This run uses the IHP SG13G2 PDK with a modified .lib file. The gates' delay, capacitance and power values were changed, so the results differ from those of the original IHP SG13G2. The other PDK files (.lef, .gds, wire RC) are unchanged.

[config.mk]
export PLATFORM = ihp-sg13g2
export DESIGN_NAME = control_corrimiento
export DESIGN_NICKNAME = d
export VERILOG_FILES = /design/src/rtl/control_corrimiento.sv
export SDC_FILE = /design/constraint.sdc
export NUM_CORES = 1
export LEC_CHECK = 0
export BUFFER_PORTS_ARGS = -buffer_cell sg13g2_buf_4
export CORE_AREA = 18 18 81 84
export CTS_BUF_LIST = sg13g2_buf_2 sg13g2_buf_4 sg13g2_buf_8
export CTS_CLUSTER_DIAMETER = 40
export CTS_CLUSTER_SIZE = 6
export DETAILED_ROUTE_END_ITERATION = 12
export DIE_AREA = 0 0 99 102
export LIB_FILES = /design/modified/sg13g2_stdcell_typ_1p20V_25C.lib
export PLACE_DENSITY = 0.81
export SLEW_MARGIN = 20
export SYNTH_ARGS = -nofsm -noshare
export SYNTH_HDL_FRONTEND = slang
export SYNTH_SLANG_ARGS = --single-unit
[constraint.sdc]
create_clock -name clk -period 4.2 [get_ports clk]
set_clock_uncertainty 0.1 [all_clocks]
set_input_delay 0 -clock clk [delete_from_list [all_inputs] [get_ports clk]]
set_output_delay 0 -clock clk [all_outputs]
set_load 0.01 [all_outputs]
[src/rtl/control_corrimiento.sv]
// control_corrimiento: splits one large shift command into several passes of the
// shared barrel shift unit. Each pass's result is fed back as the next pass's input.
module control_corrimiento #(
    parameter int N  = 4,
    parameter int DW = (N - 1) / 2 + 1,
    parameter int AW = 4
) (
    input  logic          clk,
    input  logic          rst,
    input  logic          in_valid,
    output logic          in_ready,
    input  logic [2:0]    cmd_op,
    input  logic [N-1:0]  cmd_data,
    input  logic [AW-1:0] cmd_amt,
    output logic          out_valid,
    input  logic          out_ready,
    output logic [N-1:0]  out_data,
    output logic [AW-1:0] out_passes,
    output logic          busy,
    output logic [N-1:0]  sh_F,
    output logic [2:0]    sh_H,
    output logic [DW-1:0] sh_D,
    input  logic [N-1:0]  sh_S
);
    localparam int MAXSTEP = (1 << DW) - 1;
    typedef enum logic [1:0] {IDLE, RUN, DONE} state_t;
    state_t        state, state_nx;
    logic [N-1:0]  acc;
    logic [AW-1:0] rem, rem_nx, passes;
    logic [2:0]    op;
    logic [DW-1:0] step;
    logic          special, accept;
    // xfer and clear never consume any of the amount
    always_comb begin
        special = (op == 3'b000) || (op == 3'b011);
        step    = special ? '0 : (rem > AW'(MAXSTEP)) ? DW'(MAXSTEP) : DW'(rem);
        rem_nx  = rem - AW'(step);
        accept  = (state == IDLE) && in_valid;
    end
    always_ff @(posedge clk) begin
        if (rst)
            state <= IDLE;
        else
            state <= state_nx;
    end
    always_comb begin
        state_nx = state;
        case (state)
            IDLE:    state_nx = in_valid ? RUN : IDLE;
            RUN:     state_nx = (rem_nx == '0) ? DONE : RUN;
            DONE:    state_nx = out_ready ? IDLE : DONE;
            default: state_nx = IDLE;
        endcase
    end
    always_ff @(posedge clk) begin
        if (rst) begin
            acc    <= '0;
            rem    <= '0;
            op     <= '0;
            passes <= '0;
        end else if (accept) begin
            acc    <= cmd_data;
            op     <= cmd_op;
            rem    <= ((cmd_op == 3'b000) || (cmd_op == 3'b011)) ? '0 : cmd_amt;
            passes <= '0;
        end else if (state == RUN) begin
            acc    <= sh_S;
            rem    <= rem_nx;
            passes <= passes + AW'(1);
        end
    end
    always_comb begin
        in_ready   = state == IDLE;
        out_valid  = state == DONE;
        busy       = state != IDLE;
        out_data   = acc;
        out_passes = passes;
        sh_F       = acc;
        sh_H       = (state == RUN) ? op : 3'b000;
        sh_D       = (state == RUN) ? step : '0;
    end
endmodule

[ihp-sg13g2_excerpts/config.mk]
# Excerpt of ihp-sg13g2/config.mk
# The design's config.mk overrides what is set with ?=.
export DONT_USE_CELLS += \
sg13g2_lgcp_1 \
sg13g2_sighold \
sg13g2_slgcp_1 \
sg13g2_dfrbp_2
export MIN_ROUTING_LAYER    ?= Metal2
export MAX_ROUTING_LAYER    ?= Metal5
[ihp-sg13g2_excerpts/tech.lef]
# Excerpt of ihp-sg13g2/lef/sg13g2_tech.lef
LAYER Metal2
  TYPE ROUTING ;
  DIRECTION VERTICAL ;
  PITCH 0.48 ;
  WIDTH 0.20 ;
END Metal2
LAYER Metal3
  TYPE ROUTING ;
  DIRECTION HORIZONTAL ;
  PITCH 0.42 ;
  WIDTH 0.20 ;
END Metal3
LAYER Metal4
  TYPE ROUTING ;
  DIRECTION VERTICAL ;
  PITCH 0.48 ;
  WIDTH 0.20 ;
END Metal4
LAYER Metal5
  TYPE ROUTING ;
  DIRECTION HORIZONTAL ;
  PITCH 0.42 ;
  WIDTH 0.20 ;
END Metal5
# Excerpt of ihp-sg13g2/lef/sg13g2_stdcell.lef
SITE CoreSite
  CLASS CORE ;
  SIZE 0.48 BY 3.78 ;
END CoreSite
[ihp-sg13g2_excerpts/setRC.tcl]
# Excerpt of ihp-sg13g2/setRC.tcl
# kohm/um and pF/um, for estimates until the routed wires are extracted.
set_layer_rc -layer Metal2 -resistance 2.53519E-03 -capacitance 1.69121E-04
set_layer_rc -layer Metal3 -resistance 1.54329E-03 -capacitance 1.82832E-04
set_layer_rc -layer Metal4 -resistance 6.31424E-04 -capacitance 1.66454E-04
set_layer_rc -layer Metal5 -resistance 6.84051E-04 -capacitance 8.57431E-05
set_wire_rc -signal -resistance 2.07259E-03 -capacitance 1.73072E-04
set_wire_rc -clock -resistance 2.48603E-03 -capacitance 1.44812E-04
[ihp-sg13g2_excerpts/modified/cells.lib]
/* modified .lib (not the original values) */
/* Excerpt of the modified library that the flow read. Cells: for some kinds of gate, the type with
   the most total area after synthesis of the first run. Some cells of the worst setup path after
   synthesis of the first run are included. Some of that path's arcs have their delay table, with
   only the index points near the path's slews and loads. Where several tables fit an arc's edges,
   the slowest sets its delay; tables that set no delay on this path are left out. Further tables
   are examples, with their first few index points only. Other cells, attributes and tables are
   omitted. */
/* /design/modified/sg13g2_stdcell_typ_1p20V_25C.lib (modified) */
library (sg13g2_stdcell_typ_1p20V_25C) {
  delay_model : table_lookup;
  capacitive_load_unit (1,pf);
  leakage_power_unit : "1pW";
  time_unit : "1ns";
  voltage_unit : "1V";
  input_threshold_pct_fall : 50;
  input_threshold_pct_rise : 50;
  nom_voltage : 1.2;
  output_threshold_pct_fall : 50;
  output_threshold_pct_rise : 50;
  slew_lower_threshold_pct_fall : 20;
  slew_lower_threshold_pct_rise : 20;
  slew_upper_threshold_pct_fall : 80;
  slew_upper_threshold_pct_rise : 80;
  power_lut_template (POWER_7x7ds1) {
    variable_1 : input_transition_time;
    variable_2 : total_output_net_capacitance;
  }
  lu_table_template (TIMING_DELAY_7x7ds1) {
    variable_1 : input_net_transition;
    variable_2 : total_output_net_capacitance;
  }
  power_lut_template (passive_POWER_7x1ds1) {
    variable_1 : input_transition_time;
  }
  cell (sg13g2_a21o_1) {
    area : 12.7008;
    pin (X) {
      direction : "output";
      function : "((A1*A2)+B1)";
      timing () {
        related_pin : "A2";
        timing_sense : positive_unate;
        timing_type : combinational;
        when : "!B1";
        cell_fall (TIMING_DELAY_7x7ds1) {
          index_1 ("0.0186, 0.0966, 0.174");
          index_2 ("0.001, 0.0234, 0.039");
          values ( \
            "0.17094, 0.280556, 0.342062", \
            "0.224067, 0.334801, 0.396202", \
            "0.26104, 0.374114, 0.436019" \
          );
        }
      }
    }
    pin (A1) {
      direction : "input";
      capacitance : 0.00266323;
      rise_capacitance : 0.00265578;
      fall_capacitance : 0.00267069;
    }
    pin (A2) {
      direction : "input";
      capacitance : 0.00275119;
      rise_capacitance : 0.00279436;
      fall_capacitance : 0.00270801;
    }
    pin (B1) {
      direction : "input";
      capacitance : 0.002579;
      rise_capacitance : 0.00264204;
      fall_capacitance : 0.00251596;
    }
  }
  cell (sg13g2_a21oi_1) {
    area : 9.072;
    cell_leakage_power : 140.807;
    pin (Y) {
      direction : "output";
      function : "!((A1*A2)+B1)";
      internal_power () {
        related_pin : "B1";
        rise_power (POWER_7x7ds1) {
          index_1 ("0.0186, 0.0966, 0.174");
          index_2 ("0.001, 0.0234");
          values ( \
            "0.00158744, 0.00190417", \
            "0.00154536, 0.00172801", \
            "0.00165437, 0.00167382" \
          );
        }
      }
    }
    pin (A1) {
      direction : "input";
      capacitance : 0.00295364;
      rise_capacitance : 0.0029262;
      fall_capacitance : 0.00298108;
    }
    pin (A2) {
      direction : "input";
      capacitance : 0.0029885;
      rise_capacitance : 0.0030339;
      fall_capacitance : 0.0029431;
    }
    pin (B1) {
      direction : "input";
      capacitance : 0.00282072;
      rise_capacitance : 0.00288982;
      fall_capacitance : 0.00275163;
    }
  }
  cell (sg13g2_a221oi_1) {
    area : 14.5152;
    pin (Y) {
      direction : "output";
      function : "!((A1*A2)+(B1*B2)+C1)";
      timing () {
        related_pin : "B2";
        timing_sense : negative_unate;
        timing_type : combinational;
        when : "(A1 * !A2 * B1 * !C1)";
        cell_rise (TIMING_DELAY_7x7ds1) {
          index_1 ("0.0186, 0.0966");
          index_2 ("0.001, 0.0234");
          values ( \
            "0.182471, 0.52173", \
            "0.231654, 0.573903" \
          );
        }
      }
    }
    pin (A1) {
      direction : "input";
      capacitance : 0.00290722;
      rise_capacitance : 0.00288242;
      fall_capacitance : 0.00293201;
    }
    pin (A2) {
      direction : "input";
      capacitance : 0.00294242;
      rise_capacitance : 0.00298974;
      fall_capacitance : 0.00289511;
    }
    pin (B1) {
      direction : "input";
      capacitance : 0.00286604;
      rise_capacitance : 0.00285789;
      fall_capacitance : 0.00287419;
    }
    pin (B2) {
      direction : "input";
      capacitance : 0.00296018;
      rise_capacitance : 0.00302354;
      fall_capacitance : 0.00289682;
    }
    pin (C1) {
      direction : "input";
      capacitance : 0.00279878;
      rise_capacitance : 0.0028747;
      fall_capacitance : 0.00272286;
    }
  }
  cell (sg13g2_and2_1) {
    area : 9.072;
    cell_leakage_power : 116.969;
    pin (X) {
      direction : "output";
      function : "(A*B)";
      timing () {
        related_pin : "A";
        timing_sense : positive_unate;
        timing_type : combinational;
        cell_rise (TIMING_DELAY_7x7ds1) {
          index_1 ("0.0186, 0.0966");
          index_2 ("0.001, 0.0234, 0.039");
          values ( \
            "0.102098, 0.208026, 0.275329", \
            "0.15167, 0.259097, 0.326283" \
          );
        }
      }
    }
    pin (A) {
      direction : "input";
      capacitance : 0.00244086;
      rise_capacitance : 0.0024426;
      fall_capacitance : 0.00243911;
    }
    pin (B) {
      direction : "input";
      capacitance : 0.00243468;
      rise_capacitance : 0.00248592;
      fall_capacitance : 0.00238343;
    }
  }
  cell (sg13g2_buf_1) {
    area : 7.2576;
    cell_leakage_power : 184.229;
    pin (X) {
      direction : "output";
      function : "A";
      timing () {
        related_pin : "A";
        timing_sense : positive_unate;
        timing_type : combinational;
        cell_rise (TIMING_DELAY_7x7ds1) {
          index_1 ("0.0186, 0.0966");
          index_2 ("0.001, 0.0234");
          values ( \
            "0.0626231, 0.145297", \
            "0.104548, 0.188027" \
          );
        }
      }
    }
    pin (A) {
      direction : "input";
      capacitance : 0.00199178;
      rise_capacitance : 0.0020176;
      fall_capacitance : 0.00196596;
    }
  }
  cell (sg13g2_dfrbpq_1) {
    area : 48.9888;
    cell_leakage_power : 439.044;
    pin (Q) {
      direction : "output";
      function : "IQ";
      timing () {
        related_pin : "CLK";
        timing_sense : non_unate;
        timing_type : rising_edge;
        cell_fall (TIMING_DELAY_7x7ds1) {
          index_1 ("0.0186, 0.0966, 0.174");
          index_2 ("0.001, 0.0234, 0.039");
          values ( \
            "0.160456, 0.217483, 0.25348", \
            "0.19957, 0.256727, 0.292867", \
            "0.225864, 0.282991, 0.319092" \
          );
        }
      }
    }
    pin (CLK) {
      direction : "input";
      capacitance : 0.00254811;
      rise_capacitance : 0.0027318;
      fall_capacitance : 0.00233379;
      internal_power () {
        rise_power (passive_POWER_7x1ds1) {
          index_1 ("0.0186, 0.0966");
          values ( \
            "0.0109363, 0.0105539" \
          );
        }
      }
    }
    pin (D) {
      direction : "input";
      capacitance : 0.00130605;
      rise_capacitance : 0.00129677;
      fall_capacitance : 0.00131534;
    }
    pin (RESET_B) {
      direction : "input";
      capacitance : 0.00467973;
      rise_capacitance : 0.00468886;
      fall_capacitance : 0.00467211;
    }
    ff (IQ,IQN) {
      clear : "RESET_B'";
      clocked_on : "CLK";
      next_state : "D";
    }
  }
  cell (sg13g2_inv_1) {
    area : 5.4432;
    cell_leakage_power : 64.8933;
    pin (Y) {
      direction : "output";
      function : "!(A)";
      timing () {
        related_pin : "A";
        timing_sense : negative_unate;
        timing_type : combinational;
        cell_rise (TIMING_DELAY_7x7ds1) {
          index_1 ("0.0186, 0.0966");
          index_2 ("0.001, 0.0234");
          values ( \
            "0.0310527, 0.128194", \
            "0.0601484, 0.192342" \
          );
        }
      }
    }
    pin (A) {
      direction : "input";
      capacitance : 0.00295347;
      rise_capacitance : 0.00300678;
      fall_capacitance : 0.00290018;
    }
  }
  cell (sg13g2_mux2_2) {
    area : 19.9584;
    cell_leakage_power : 473.217;
    pin (X) {
      direction : "output";
      function : "(!S*A0)+(S*A1)";
      timing () {
        related_pin : "A0";
        timing_sense : positive_unate;
        timing_type : combinational;
        cell_rise (TIMING_DELAY_7x7ds1) {
          index_1 ("0.0186, 0.0966");
          index_2 ("0.001, 0.0468");
          values ( \
            "0.116115, 0.216413", \
            "0.164719, 0.265594" \
          );
        }
      }
    }
    pin (A0) {
      direction : "input";
      capacitance : 0.00296613;
      rise_capacitance : 0.00300836;
      fall_capacitance : 0.00292388;
    }
    pin (A1) {
      direction : "input";
      capacitance : 0.00307654;
      rise_capacitance : 0.00311892;
      fall_capacitance : 0.00303416;
    }
    pin (S) {
      direction : "input";
      capacitance : 0.00539513;
      rise_capacitance : 0.0054448;
      fall_capacitance : 0.00534545;
    }
  }
  cell (sg13g2_nand2_1) {
    area : 7.2576;
    cell_leakage_power : 81.2456;
    pin (Y) {
      direction : "output";
      function : "!(A*B)";
      timing () {
        related_pin : "A";
        timing_sense : negative_unate;
        timing_type : combinational;
        cell_rise (TIMING_DELAY_7x7ds1) {
          index_1 ("0.0186, 0.0966");
          index_2 ("0.001, 0.0234, 0.039");
          values ( \
            "0.0243083, 0.0929405, 0.139203", \
            "0.046765, 0.138579, 0.186491" \
          );
        }
      }
      internal_power () {
        related_pin : "B";
        rise_power (POWER_7x7ds1) {
          index_1 ("0.0186, 0.0966, 0.174");
          index_2 ("0.001, 0.0234, 0.039");
          values ( \
            "0.00182224, 0.00196007, 0.00193701", \
            "0.00167973, 0.0018329, 0.00183776", \
            "0.00178841, 0.00177529, 0.00180996" \
          );
        }
      }
    }
    pin (A) {
      direction : "input";
      capacitance : 0.00265506;
      rise_capacitance : 0.00269343;
      fall_capacitance : 0.00261668;
    }
    pin (B) {
      direction : "input";
      capacitance : 0.00273987;
      rise_capacitance : 0.00284835;
      fall_capacitance : 0.00263138;
    }
  }
  cell (sg13g2_nor3_1) {
    area : 9.072;
    cell_leakage_power : 107.445;
    pin (Y) {
      direction : "output";
      function : "!(A+B+C)";
      timing () {
        related_pin : "A";
        timing_sense : negative_unate;
        timing_type : combinational;
        cell_rise (TIMING_DELAY_7x7ds1) {
          index_1 ("0.0186, 0.0966, 0.174");
          index_2 ("0.001, 0.0234");
          values ( \
            "0.0829079, 0.29765", \
            "0.110527, 0.327223", \
            "0.127301, 0.350658" \
          );
        }
      }
    }
    pin (A) {
      direction : "input";
      capacitance : 0.00301098;
      rise_capacitance : 0.00297013;
      fall_capacitance : 0.00305182;
    }
    pin (B) {
      direction : "input";
      capacitance : 0.00302226;
      rise_capacitance : 0.00301265;
      fall_capacitance : 0.00303188;
    }
    pin (C) {
      direction : "input";
      capacitance : 0.00289876;
      rise_capacitance : 0.00297618;
      fall_capacitance : 0.00282134;
    }
  }
  cell (sg13g2_o21ai_1) {
    area : 9.072;
    cell_leakage_power : 160.833;
    pin (Y) {
      direction : "output";
      function : "!((A1+A2)*B1)";
      timing () {
        related_pin : "A2";
        timing_sense : negative_unate;
        timing_type : combinational;
        cell_rise (TIMING_DELAY_7x7ds1) {
          index_1 ("0.0966, 0.174");
          index_2 ("0.001, 0.0234, 0.039");
          values ( \
            "0.0993241, 0.284751, 0.406479", \
            "0.122652, 0.324078, 0.446301" \
          );
        }
        cell_fall (TIMING_DELAY_7x7ds1) {
          index_1 ("0.0966, 0.174");
          index_2 ("0.001, 0.0234");
          values ( \
            "0.0706991, 0.190677", \
            "0.0850566, 0.223347" \
          );
        }
      }
    }
    pin (A1) {
      direction : "input";
      capacitance : 0.00418072;
      rise_capacitance : 0.00429558;
      fall_capacitance : 0.00406586;
    }
    pin (A2) {
      direction : "input";
      capacitance : 0.00414234;
      rise_capacitance : 0.00437415;
      fall_capacitance : 0.00391054;
    }
    pin (B1) {
      direction : "input";
      capacitance : 0.00397994;
      rise_capacitance : 0.00409153;
      fall_capacitance : 0.00386835;
    }
  }
  cell (sg13g2_or2_2) {
    area : 10.8864;
    cell_leakage_power : 173.163;
    pin (X) {
      direction : "output";
      function : "(A+B)";
      timing () {
        related_pin : "A";
        timing_sense : positive_unate;
        timing_type : combinational;
        cell_rise (TIMING_DELAY_7x7ds1) {
          index_1 ("0.0186, 0.0966");
          index_2 ("0.001, 0.0468");
          values ( \
            "0.0945399, 0.196226", \
            "0.153533, 0.25631" \
          );
        }
      }
    }
    pin (A) {
      direction : "input";
      capacitance : 0.00250521;
      rise_capacitance : 0.00249326;
      fall_capacitance : 0.00251718;
    }
    pin (B) {
      direction : "input";
      capacitance : 0.0023293;
      rise_capacitance : 0.00238275;
      fall_capacitance : 0.00227584;
    }
  }
  cell (sg13g2_tiehi) {
    area : 7.2576;
    cell_leakage_power : 73.7439;
    pin (L_HI) {
      direction : "output";
      function : "1";
    }
  }
  cell (sg13g2_xor2_1) {
    area : 14.5152;
    cell_leakage_power : 306.796;
    pin (X) {
      direction : "output";
      function : "(A^B)";
      timing () {
        related_pin : "A";
        timing_sense : positive_unate;
        timing_type : combinational;
        when : "!B";
        cell_fall (TIMING_DELAY_7x7ds1) {
          index_1 ("0.0186, 0.0966, 0.174");
          index_2 ("0.001, 0.0234");
          values ( \
            "0.154276, 0.262574", \
            "0.205184, 0.315267", \
            "0.2394, 0.352533" \
          );
        }
      }
    }
    pin (A) {
      direction : "input";
      capacitance : 0.00723904;
      rise_capacitance : 0.0073252;
      fall_capacitance : 0.00715287;
    }
    pin (B) {
      direction : "input";
      capacitance : 0.00647087;
      rise_capacitance : 0.00657313;
      fall_capacitance : 0.00636861;
    }
  }
}
# results with the modified .lib
Yosys cells after proc, flatten, opt, wreduce, memory -nomap -nowiden:

Index checks and enable logic that the tools add are counted.

* add/sub/neg operators: 2
* multiply operators: 0
* div/mod/pow operators: 0
* $lt $le $gt $ge: 1
* equal/unequal tests: 4
* shifts and indexed selects: 0
* muxes and demuxes: 13
* bitwise logic cells: 0
* reductions and logical operators: 10

Operators by type and width (count)
* $mux W4: 5
* $mux W2: 5
* $eq A3 B2 Y1 const B: 2
* $logic_not A3 Y1: 2
* $pmux W2 S3: 1
* $add A4 B1 Y4 const B: 1
* $gt A4 B2 Y1 const B: 1
* $logic_not A4 Y1: 1
* $reduce_bool A2 Y1: 2
* $sub A4 B2 Y4: 1
* $mux W3: 1
* $eq A2 B1 Y1 const B: 1
* $eq A2 B2 Y1 const B: 1
* $logic_not A2 Y1: 1
* $logic_or A1 B1 Y1: 2
* $reduce_or A2 Y1: 1
* $logic_and A1 B1 Y1: 1
* $mux W1: 1

* register bits after elaboration: 17
* bits in latches: 0
* RAM bits: 0
* ROM bits: 0
* input bits: 19
* memories kept: 0

Longest topological paths before layout:

Gate-level depths: netlist of the first run.

* depth in word-level cells: 7
* depth in mapped cells: 7
* mapped depth without buffers: 5

Least setup slack after synthesis of the first run:

OpenSTA, ideal clock, no wires.

* path kind: reg-to-reg
* start point: register op[0]
* end point: register rem[3]
* setup time: 164 ps
* data arrival time: 1081 ps
* slack: 2855 ps
* stages on the path, launching flop included: 6
* clock period less this slack: 1345 ps
* cells stage by stage: dfrbpq_1 -> xor2_1 -> o21ai_1 -> o21ai_1 -> a21o_1 -> a221oi_1

* word-level cells in the longest chain between the ends: 6
* elaborated cells on any way between the ends: 7
* those cells by class: 1 x add/sub; 1 x eq/ne; 3 x mux; 2 x reduce/logical

RTL lines
* start: declaration: line 30 `logic [2:0] op;`
* start signal: assignment: line 63 `op <= cmd_op;`
* $eq A3 B2 Y1 / $logic_not A3 Y1 (equally long branches): line 35 `special = (op == 3'b000) || (op == 3'b011);`
* $logic_or A1 B1 Y1 *: line 35
* $mux W2 *: line 36 `step = special ? '0 : (rem > AW'(MAXSTEP)) ? DW'(MAXSTEP) : DW'(rem);`
* $sub A4 B2 Y4 *: line 37 `rem_nx = rem - AW'(step);`
* $mux W4 *: line 66 `end else if (state == RUN) begin`
* $mux W4 *: line 61 `end else if (accept) begin`
* end signal: assignment: line 64 `rem <= ((cmd_op == 3'b000) || (cmd_op == 3'b011)) ? '0 : cmd_amt;`
* end signal: assignment: line 68 `rem <= rem_nx;`
* end: declaration: line 29 `logic [AW-1:0] rem, rem_nx, passes;`

Every way passes the cells marked *; elsewhere a longest branch is shown, timed or not. The select of a mux whose other input is x is not followed.
A chain may end at the register's enable or synchronous reset.

Worst setup path after layout of the first run:

* start point: register state[0]
* end point: register acc[0], in the netlist out_data[0]

* word-level cells in the longest chain between the ends: 3
* elaborated cells on any way between the ends: 5
* those cells by class: 1 x eq/ne; 1 x mux; 3 x reduce/logical

RTL lines
* start: declaration: line 27 `state_t state, state_nx;`
* start signal: assignment: line 44 `state <= state_nx;`
* $logic_not A2 Y1: line 38 `accept = (state == IDLE) && in_valid;`
* $logic_and A1 B1 Y1: line 38
* $mux W4 / $reduce_bool A2 Y1 (equally long branches)
* end signal: assignment: line 62 `acc <= cmd_data;`
* end signal: assignment: line 67 `acc <= sh_S;`
* end: declaration: line 28 `logic [N-1:0] acc;`

Parallel ways exist; a longest one is shown, timed or not.

The excerpt's cells in the synthesized netlist of the first run:

Instances and area
* dfrbpq_1: count 17, total area 832.8 um2
* a21oi_1: count 13, total area 117.9 um2
* nand2_1: count 16, total area 116.1 um2
* nor3_1: count 8, total area 72.6 um2
* xor2_1: count 5, total area 72.6 um2
* and2_1: count 5, total area 45.4 um2
* buf_1: count 6, total area 43.5 um2
* o21ai_1: count 4, total area 36.3 um2
* inv_1: count 5, total area 27.2 um2
* a21o_1: count 2, total area 25.4 um2
* mux2_2: count 1, total area 20.0 um2
* a221oi_1: count 1, total area 14.5 um2
* or2_2: count 1, total area 10.9 um2
* tiehi: count 1, total area 7.3 um2
* other types (12): count 28, total area 271.9 um2
* total: count 113, total area 1714.4 um2

Worst setup path after synthesis of the first run, arc by arc:

OpenSTA, ideal clock, no wires.

* path kind: reg-to-reg
* clock arrival at the launching flip-flop: 0.0000 ns

Arc by arc
* dfrbpq_1: arc CLK -> Q, edge in and out rise -> fall, input slew 0.0000 ns, fanout 3, load 0.0122 pF, cell delay 0.1796 ns
* xor2_1: arc A -> X, edge in and out fall -> fall, input slew 0.0485 ns, fanout 3, load 0.0090 pF, cell delay 0.2129 ns
* o21ai_1: arc A2 -> Y, edge in and out fall -> rise, input slew 0.1369 ns, fanout 2, load 0.0098 pF, cell delay 0.1878 ns
* o21ai_1: arc A2 -> Y, edge in and out rise -> fall, input slew 0.1641 ns, fanout 1, load 0.0027 pF, cell delay 0.0936 ns
* a21o_1: arc A2 -> X, edge in and out fall -> fall, input slew 0.0511 ns, fanout 1, load 0.0029 pF, cell delay 0.2024 ns
* a221oi_1: arc B2 -> Y, edge in and out fall -> rise, input slew 0.0468 ns, fanout 1, load 0.0013 pF, cell delay 0.2047 ns

* data arrival time: 1.0810 ns
* required time: 3.9356 ns
* slack: 2.8546 ns

# results with the modified .lib
==> results of run 1 <==
[sequential cells by signal, summed over array words and instances (netlist names)]
name / count
op: 3
rem: 4
out_data: 4
state: 2
out_passes: 4
[cells by family (layout without fill, tap and decap cells)]
family / Yosys count / after routing
AND/OR/NAND/NOR: 48 / 48
AO/OA/AOI/OAI: 26 / 26
other: 1 / 17
buffers and inverters: 14 / 65
flip-flops: 17 / 17
XOR/XNOR: 6 / 6
multiplexers: 1 / 1
[metal layers]
layer | track usage (%) | vias up
Metal2 | 16.4 | 418
Metal4 | 0 | 0
Metal3 | 7.69 | 28
Metal5 | 0 | -
Metal1 | - | 508
[synthesized netlist by cell type (3+ instances only)]
cell      instances
nor2_1            8
o21ai_1           4
nand2_1          16
dfrbpq_1         17
buf_1             6
a21oi_1          13
and2_1            5
nor3_1            8
xor2_1            5
nor2b_1           3
a22oi_1           6
inv_1             5
[worst min-delay path: stages]
cell     delay [ns]
buf_4          0.07
a22oi_1        0.11
a21oi_1        0.13
[through the flow]
stage                     area [µm²]  utilization, %
after floorplan                 1830               -
after global placement          2360            58.8
after detailed placement        2360            58.8
after CTS                       2500            62.4
after global routing            2530            63.2
final                           2530            63.2
[power by group through the flow]
stage	sequential, W	clock (W)	combinational (W)
floorplan	0.000254	0	0.0000540
global placement	0.000255	0	0.0000912
detailed placement	0.000256	0	0.0000945
CTS	0.000251	0.0000564	0.0000982
global route	0.000253	0.0000644	0.000111
finish	0.000252	0.0000547	0.0000991
[worst max-delay path by stage]
stage,slack (ns),endpoint,cells past startpoint
2_1_floorplan,2.85,rem[3]$_SDFFE_PP0P_,5
3_3_place_gp,2.48,out_passes[3]$_SDFFE_PP0P_,6
3_5_place_dp,2.42,out_data[0]$_SDFFE_PP0P_,8
4_1_cts,2.39,out_data[0]$_SDFFE_PP0P_,8
5_1_grt,2.20,out_passes[3]$_SDFFE_PP0P_,6
6_report,2.37,out_data[0]$_SDFFE_PP0P_,8
[final cells by class]
type / count / area [µm²]
clock inverter: 3 / 16.3
tie: 17 / 123
multi-input combinational: 81 / 771
timing repair buffer: 52 / 717
inverter: 5 / 27.2
sequential: 17 / 833
clock buffer: 5 / 45.4
fill: 227 / 1480
[repair_timing]
item	CTS	global route
endpoints found under the setup margin	0	0
endpoints found under the hold margin	4	2
hold buffers	5	2
gates resized for setup	0	0
==> summary.md, run 1 <==
| Metric | Value |
|---|---|
| Outcome | `complete, no violations` |
| Post-synthesis simple-gate area fraction | `23.6%` |
| Die Y | `102 µm` |
| Antenna violations before repair | `0` |
| Die area | `0.0101 mm²` |
| Share of post-route cells with drive strength above 1 | `25.6%` |
| CP dominant cell by count | `buf_1` |
| Sw Ratio | `26.0%` |
| First DRT Iteration DRCs | `63` |
| Synth Flop Type | `dfrbpq_1` |
| Worst hold margin | `0.0168 ns` |
| Gr usage total | `5.80%` |
| Seq pwr share | `62.0%` |
| Place WS | `2.42 ns` |
| DRC violations left | `0` |
| Biggest area consumer among synthesized cells | `dfrbpq_1` |
| Metal4 WL | `123 µm` |
| Longest Clk Path Bufs | `2` |
| Worst-case reg-to-reg path depth | `8` |
| Clock power frac | `13.5%` |
| Area growth syn-to-layout | `47.7%` |
| WP data arrival | `1.83 ns` |
| Metal2 WL | `2290 µm` |
| HP Class | `in2reg` |
| DRT antenna net count | `0` |
| Root buf cell | `buf_2` |
| Max Used Layer | `Metal4` |
| Hold Path End | `out_data[3]$_SDFFE_PP0P_` |
| XOR/XNOR Fraction of Synth Area | `5.08%` |
| Fmax | `547 MHz` |
| Clock Pin Slew Worst Setup and Hold Paths | `0.08 ns` |
| Core area | `0.00401 mm²` |
| Buf/Inv on CP | `3` |
| CP max stage delay | `0.30 ns` |
| First-pass GRT wire length | `6340 µm` |
| PwrDens | `160 mW/mm²` |
| Final worst slack | `2.37 ns` |
| Total Wirelength | `3890 µm` |
| Vias in the first global route | `984` |
| Crit path time final | `1.83 ns` |
| TAP cells | `0` |
| CP endpoint kind | `flip-flop` |
| I/O Buffers | `38` |
| Placed Cells | `165` |
| Post-CTS setup buffer count | `0` |
| Peak supply drop | `2.18 mV` |
| Slew Limit Fails | `0` |
| Mux cell area share after synthesis | `1.16%` |
| CTS tree | `done` |
| Reg-to-reg startpoint | `state[0]$_SDFF_PP0_` |
| CP required | `4.20 ns` |
| Largest cells by area after synthesis | `dfrbpq_1, a21oi_1, nand2_1` |
| Slew at the pin with the worst max-slew slack | `0.303 ns` |
| Final non-filler cell total | `180` |
| Reg2Reg Capture Point | `out_data[0]$_SDFFE_PP0P_` |
| CTS Sinks | `17` |
| Placer Congestion | `0.491` |
| Htree depth | `2` |
| Final hold violations | `0` |
| # diodes | `0` |
| YS warnings | `1` |
| Total grt overflow | `0` |
| Detailed-route via count | `954` |
| Number of cells produced by synthesis | `113` |
| Critical path's slowest cell | `and2_1` |
| Die Wd | `99 µm` |
| Total CTS buffers | `5` |
| Sequential element share of the synthesized area | `48.6%` |
| Row count | `17` |
| CP startpoint | `state[0]$_SDFF_PP0_` |
| Layout Nets | `198` |
| Int Pwr | `0.000300 W` |
| Crit start category | `flip-flop` |
| WHS Path Cells | `3` |
| Crit Path Class | `reg2reg` |
| Main combinational cell family by area after synthesis | `simple AND/OR/NAND/NOR gates` |
| Worst-path cell chain | `nor2_1 > and2_1 > buf_1 > buf_1 > nor2_2 > buf_1 > nand2_1 > a21oi_1` |
| Final Setup Violations | `0` |
| Max-fanout violation count | `0` |
| DR pass1 iterations | `4` |
| Combinational share of power | `24.5%` |
| Syn_area_per_cell | `15.2 µm²` |
| Leading cell type in the layout, fill and taps excluded | `buf_4` |
| Ports | `39` |
| Delay-heaviest family, CP | `simple AND/OR/NAND/NOR gates` |
| Worst-skew pair later-pin latency | `0.24 ns` |
| Total Power | `0.000405 W` |
| Most frequent cells in the layout | `buf_4, dfrbpq_1, tiehi` |
| Setup TNS | `0 ns` |
| Distinct cells, synth | `26` |
| RSZ-0062 raised after global routing | `false` |
| Max-cap violations | `0` |
| Yosys reg bits | `17` |
| Routed vias/inst | `5.30` |
| Largest net degree at the start of global routing | `9` |
| DR WL/cell | `21.6 µm` |
| Psw | `0.000105 W` |
| Slew HR | `87.9%` |
| Mapped Area | `0.00171 mm²` |
| Top-area cell type share of the netlist area | `48.6%` |
| Tcrit/Tclk final | `43.5%` |
| Compound-cell area share of the yosys netlist | `15.1%` |
| DPL Wire Length | `3180 µm` |
| Leakage power total | `140 nW` |
| Worst-path fanout max | `6` |
| Flop2flop setup slack | `2.37 ns` |
| Wire length on Metal3 | `1480 µm` |
| Initial core utilization | `42.8%` |
| Hold_sp | `cmd_data[3]` |
No activity file was read; power rests on OpenSTA's default activity.
==> run 2, diff against run 1 <==
--- a/config.mk
+++ b/config.mk
@@ -5,15 +5,15 @@
 export SDC_FILE = /design/constraint.sdc
 export NUM_CORES = 1
 export LEC_CHECK = 0
+export ABC_AREA = 1
 export BUFFER_PORTS_ARGS = -buffer_cell sg13g2_buf_4
-export CORE_AREA = 18 18 81 84
+export CORE_UTILIZATION = 47
 export CTS_BUF_LIST = sg13g2_buf_2 sg13g2_buf_4 sg13g2_buf_8
 export CTS_CLUSTER_DIAMETER = 40
 export CTS_CLUSTER_SIZE = 6
 export DETAILED_ROUTE_END_ITERATION = 12
-export DIE_AREA = 0 0 99 102
 export LIB_FILES = /design/modified/sg13g2_stdcell_typ_1p20V_25C.lib
-export PLACE_DENSITY = 0.81
+export PLACE_DENSITY = 0.88
 export SLEW_MARGIN = 20
 export SYNTH_ARGS = -nofsm -noshare
 export SYNTH_HDL_FRONTEND = slang
==> constraint.sdc (replaced) <==
create_clock -name clk -period 1.5 [get_ports clk]
set_clock_uncertainty 0.1 [all_clocks]
set_input_delay 0 -clock clk [delete_from_list [all_inputs] [get_ports clk]]
set_output_delay 0 -clock clk [all_outputs]
set_load 0.01 [all_outputs]
# results with the modified .lib
==> summary.md, run 2 <==
| Metric | Value |
|---|---|
| RSZ-0062 raised after global routing | `true` |
| Total grt overflow | `0` |
| Ports | `39` |
| Htree depth | `2` |
| Slew HR | `90.7%` |
| DRC violations left | `0` |
| Most frequent cells in the layout | `buf_4, inv_1, tiehi` |
| HP Class | `in2reg` |
| Leading cell types by count after synthesis | `dfrbpq_1, nor2_1, inv_1, nand2_1, a21oi_1` |
| Vias in the first global route | `1,062` |
| Metal2 WL | `2410 µm` |
| CTS Sinks | `17` |
| Longest Clk Path Bufs | `2` |
| WP data arrival | `1.48 ns` |
| First-pass GRT wire length | `6700 µm` |
| Initial core utilization | `48.7%` |
| Detailed-route via count | `1,026` |
| Biggest area consumer among synthesized cells | `dfrbpq_1` |
| Placer Congestion | `0.554` |
| CP endpoint kind | `flip-flop` |
| Worst hold margin | `0.00627 ns` |
| Leakage power total | `107 nW` |
| I/O Buffers | `38` |
| Crit start category | `flip-flop` |
| Yosys reg bits | `17` |
| Peak supply drop | `8.48 mV` |
| Fmax | `690 MHz` |
| Critical path's slowest cell | `dfrbpq_2` |
| Distinct cells, synth | `21` |
| First DRT Iteration DRCs | `49` |
| PwrDens | `676 mW/mm²` |
| Worst-path cell chain | `inv_4 > nand2_1 > nand3_1 > buf_1 > inv_2 > nand2_2 > nand3_1 > nand3_1 > nand2_1 > nand2_1 > nand2_1 > nand2_2 > inv_2` |
| Outcome | `complete, no violations` |
| Routed vias/inst | `4.93` |
| Gr usage total | `6.60%` |
| Final hold violations | `0` |
| Crit path time final | `1.45 ns` |
| CTS tree | `done` |
| CP max stage delay | `0.23 ns` |
| DRT antenna net count | `0` |
| DR WL/cell | `19.2 µm` |
| Buf/Inv on CP | `4` |
| Post-layout util | `73.0%` |
| Die Wd | `97.1 µm` |
| Delay-heaviest family, CP | `simple AND/OR/NAND/NOR gates` |
| Largest net degree at the start of global routing | `8` |
| TAP cells | `0` |
| Final Setup Violations | `0` |
| # diodes | `0` |
| Antenna violations before repair | `0` |
| Die Y | `97.1 µm` |
| Clock Pin Slew Worst Setup and Hold Paths | `0.07 ns` |
| Total CTS buffers | `5` |
| Worst-path fanout max | `4` |
| Final worst slack | `0.0515 ns` |
| Place WS | `0.0503 ns` |
| Syn_area_per_cell | `13.4 µm²` |
| Max Used Layer | `Metal4` |
| Largest cells by area after synthesis | `dfrbpq_1, nor2_1, nand2_1` |
| CP required | `1.53 ns` |
| FILL cells | `180` |
| Slew Limit Fails | `0` |
| Row count | `16` |
| Tcrit/Tclk final | `96.6%` |
| Root buf cell | `buf_2` |
| Crit Path Class | `reg2reg` |
| YS warnings | `1` |
| Total Wirelength | `3990 µm` |
| Max-fanout violation count | `0` |
| Max-cap violations | `0` |
| FF+latch area | `836 µm²` |
| Metal4 WL | `123 µm` |
| Share of post-route cells with drive strength above 1 | `33.2%` |
| Area growth syn-to-layout | `49.8%` |
| DPL Wire Length | `3230 µm` |
| Synth Flop Type | `dfrbpq_1` |
| Wire length on Metal3 | `1460 µm` |
| DR pass1 iterations | `4` |
| Worst-skew pair later-pin latency | `0.24 ns` |
| Layout Nets | `226` |
| Mapped Area | `0.00181 mm²` |
| Leading cell type in the layout, fill and taps excluded | `buf_4` |
| Core area | `0.00372 mm²` |
| CP dominant cell by count | `nand2_1` |
| Area of the multi-input gates | `806 µm²` |
| Die area | `0.00942 mm²` |
| Top-area cell type share of the netlist area | `46.0%` |
| Number of cells produced by synthesis | `135` |
| Slew at the pin with the worst max-slew slack | `0.234 ns` |
| Sequential element share of the synthesized area | `46.0%` |
## run 2: cell types whose count changed in the layout (fill, tap and decap cells not counted), sizes merged, moves of 4 or more
| cell | delta |
|---|---|
| inv | +17 |
| nor2 | +9 |
| nand2 | +6 |
| and2 | -5 |
| nand3 | +5 |
| o21ai | +5 |
| xor2 | -4 |
## run 2: path summary, 6_finish.rpt
check	slack [ns]	startpoint	cells after the start	to
worst min register to register	0.26	out_passes[3]$_SDFFE_PP0P_	2	out_passes[3]$_SDFFE_PP0P_
worst max register to register	0.05	op[1]$_SDFFE_PP0P_	13	rem[2]$_SDFFE_PP0P_
worst min-delay path	0.006	cmd_amt[1]	3	rem[1]$_SDFFE_PP0P_
worst max-delay path	0.05	op[1]$_SDFFE_PP0P_	13	rem[2]$_SDFFE_PP0P_
## run 2: per-layer routing
metal | up-vias | GRT usage [%]
Metal2 | 436 | 18.6
Metal5 | - | 0
Metal4 | 0 | 0.213
Metal1 | 566 | -
Metal3 | 24 | 8.94
## run 2: through the flow
stage                     setup TNS (ns)  instance area, µm²  power, W  std cells
after global placement                 0                2450   0.00158        187
after CTS                              0                2630   0.00177        202
after global routing              -0.236                2710   0.00198        208
after floorplan                        0                1930   0.00135        151
after detailed placement               0                2450   0.00161        187
final                                  0                2710   0.00183        208
## run 2: where the power goes
part	internal, W	total, W	switching [W]
Sequential	0.000789	0.000854	0.0000640
Combinational	0.000327	0.000832	0.000505
Clock	0.0000509	0.000149	0.0000977
Total	0.00117	0.00183	0.000666
## run 2: what timing repair did
| action | in CTS | in global routing |
|---|---|---|
| gates resized for setup | 1 | 11 |
| hold buffers | 7 | 0 |
| setup buffers | 0 | 6 |
| endpoints found under the setup margin | 2 | 10 |
| pin swaps | 0 | 4 |
| endpoints found under the hold margin | 11 | 0 |
## run 2: worst register-to-register path, stage by stage (launching register included)
cell      delay, ns
dfrbpq_2       0.23
inv_4          0.05
nand2_1        0.04
nand3_1        0.15
buf_1          0.14
inv_2          0.06
nand2_2        0.05
nand3_1        0.08
nand3_1        0.15
nand2_1        0.07
nand2_1        0.08
nand2_1        0.06
nand2_2        0.06
inv_2          0.04
## run 2: cells by family (layout without fill, tap and decap cells)
| group | count (synthesis) | in the layout | synth area share (%) |
|---|---|---|---|
| other | 1 | 17 | 0.401 |
| AOI/OAI and AO/OA | 25 | 25 | 12.9 |
| buffers and inverters | 28 | 85 | 10.1 |
| DFF | 17 | 17 | 46.0 |
| xor gates and xnor gates | 1 | 1 | 0.802 |
| and+or+nand+nor | 63 | 63 | 29.8 |
## run 2: cell type report
class,instances,area share (%)
multi-input cells,89,29.7
clock buffers,5,1.67
tie cells,17,4.55
flip-flops and latches,17,30.8
repair buffers,55,27.6
clock inverters,3,0.602
inverters,22,5.02
==> run 3, diff against run 2 <==
--- a/config.mk
+++ b/config.mk
@@ -7,13 +7,15 @@
 export LEC_CHECK = 0
 export ABC_AREA = 1
 export BUFFER_PORTS_ARGS = -buffer_cell sg13g2_buf_4
-export CORE_UTILIZATION = 47
+export CORE_AREA = 18 18 81 84
 export CTS_BUF_LIST = sg13g2_buf_2 sg13g2_buf_4 sg13g2_buf_8
 export CTS_CLUSTER_DIAMETER = 40
 export CTS_CLUSTER_SIZE = 6
 export DETAILED_ROUTE_END_ITERATION = 12
+export DIE_AREA = 0 0 99 102
 export LIB_FILES = /design/modified/sg13g2_stdcell_typ_1p20V_25C.lib
-export PLACE_DENSITY = 0.88
+export PLACE_DENSITY = 0.84
+export SKIP_CTS_REPAIR_TIMING = 1
 export SLEW_MARGIN = 20
 export SYNTH_ARGS = -nofsm -noshare
 export SYNTH_HDL_FRONTEND = slang
==> constraint.sdc (replaced) <==
create_clock -name clk -period 1.4 [get_ports clk]
set_clock_uncertainty 0.1 [all_clocks]
set_input_delay 0 -clock clk [delete_from_list [all_inputs] [get_ports clk]]
set_output_delay 0 -clock clk [all_outputs]
set_load 0.01 [all_outputs]
# results with the modified .lib
==> summary.md, run 3 (same netlist as run 2, synthesis figures left out) <==
| Metric | Value |
|---|---|
| Worst-path fanout max | `4` |
| Initial core utilization | `45.2%` |
| DR pass1 iterations | `4` |
| Core area | `0.00401 mm²` |
| Ports | `39` |
| Post-route cell area | `0.00280 mm²` |
| CTS tree | `done` |
| Crit start category | `flip-flop` |
| Final non-filler cell total | `212` |
| Die area | `0.0101 mm²` |
| Final Setup Violations | `0` |
| Root buf cell | `buf_2` |
| TAP cells | `0` |
| Gr usage total | `5.81%` |
| Crit path time final | `1.39 ns` |
| Peak supply drop | `8.31 mV` |
| Row count | `17` |
| Htree depth | `2` |
| Outcome | `complete, no violations` |
| Clock Pin Slew Worst Setup and Hold Paths | `0.08 ns` |
| Tcrit/Tclk final | `99.2%` |
| Total CTS buffers | `5` |
| Largest net degree at the start of global routing | `9` |
| First-pass GRT wire length | `6190 µm` |
| Leakage power total | `121 nW` |
| Slew Limit Fails | `0` |
| Placer Congestion | `0.558` |
| Placed Cells | `189` |
| DR WL/cell | `20.0 µm` |
| CTS Sinks | `17` |
| DRC violations left | `0` |
| Antenna violations before repair | `0` |
| Total Power | `0.00202 W` |
| WP data arrival | `1.42 ns` |
| Detailed-route via count | `1,063` |
| Area after DPL | `0.00247 mm²` |
| Longest Clk Path Bufs | `2` |
| First DRT Iteration DRCs | `51` |
| Routed vias/inst | `5.01` |
| CP endpoint kind | `flip-flop` |
| I/O Buffers | `38` |
| PwrDens | `722 mW/mm²` |
| Crit Path Class | `reg2reg` |
| Share of post-route cells with drive strength above 1 | `35.8%` |
| Layout Nets | `230` |
| Worst-skew pair later-pin latency | `0.25 ns` |
| CP required | `1.43 ns` |
| Vias in the first global route | `1,002` |
| Final hold violations | `0` |
| Fmax | `720 MHz` |
| # diodes | `0` |
| Leading cell type in the layout, fill and taps excluded | `buf_4` |
| Die Y | `102 µm` |
| DRT antenna net count | `0` |
| RSZ-0062 raised after global routing | `true` |
| Area growth syn-to-layout | `54.4%` |
| Max-cap violations | `0` |
| HP Class | `in2reg` |
| Slew at the pin with the worst max-slew slack | `0.250 ns` |
| Slew HR | `90.0%` |
| Total grt overflow | `0` |
| Total Wirelength | `4230 µm` |
| Worst hold margin | `0.00111 ns` |
| DPL Wire Length | `3300 µm` |
| Die Wd | `99 µm` |
| Max-fanout violation count | `0` |
| Most frequent cells in the layout | `buf_4, tiehi, inv_1, dfrbpq_1, nor2_1` |
==> run 3: cell types whose count changed in the layout (fill, tap and decap cells not counted), sizes merged <==
cell,delta
buf,+3
dlygate4sd3,+1
==> run 3: metal layers <==
layer / routed length, µm / GRT usage, % / part of all wire [%]
Metal2: 2510 / 16.2 / 59
Metal3: 1590 / 7.92 / 38
Metal4: 135 / 0 / 3.2
Metal5: 0 / 0 / 0
==> run 3: critical path, cell delays in order (launching register included) <==
cell and delay [ns]:
dfrbpq_2 0.23, inv_4 0.05, nand2_2 0.03, nand3_1 0.17, inv_2 0.09, nand2_2 0.07, nand3_1 0.09, nand3_1 0.15
nand2_2 0.07, nand2_2 0.07, nor2b_2 0.06, nor2b_1 0.05, nor2b_2 0.05
==> run 3: final timing paths <==
path                                    from                    endpoint  slack (ns)  cells after the start
setup / recovery          op[1]$_SDFFE_PP0P_         state[1]$_SDFF_PP0_        0.01                     12
hold reg to reg   out_passes[0]$_SDFFE_PP0P_  out_passes[0]$_SDFFE_PP0P_        0.27                      2
setup reg to reg          op[1]$_SDFFE_PP0P_         state[1]$_SDFF_PP0_        0.01                     12
hold / removal                   cmd_data[3]    out_data[3]$_SDFFE_PP0P_       0.001                      3
==> run 3: final cells by class <==
cell class,count,area [µm²]
timing repair buffer,59,793
clock inverter,3,16.3
clock buffer,5,45.4
multi-input combinational,89,836
inverter,22,145
tie,17,123
sequential,17,836
fill,215,1210
==> run 3: per-stage QoR <==
stage	setup slack, ns	utilization [%]	TNS [ns]
floorplan	0.157	-	0
global route	-0.102	69.7	-0.441
CTS	-0.103	63.1	-0.383
global placement	0.0725	61.6	0
detailed placement	-0.0180	61.6	-0.0271
finish	0.0107	69.7	0
==> run 3: report_power, final <==
part / internal, W / switching [W] / total [W]
clock: 0.0000547 / 0.000115 / 0.000170
combinational: 0.000372 / 0.000558 / 0.000930
sequential: 0.000845 / 0.0000737 / 0.000918
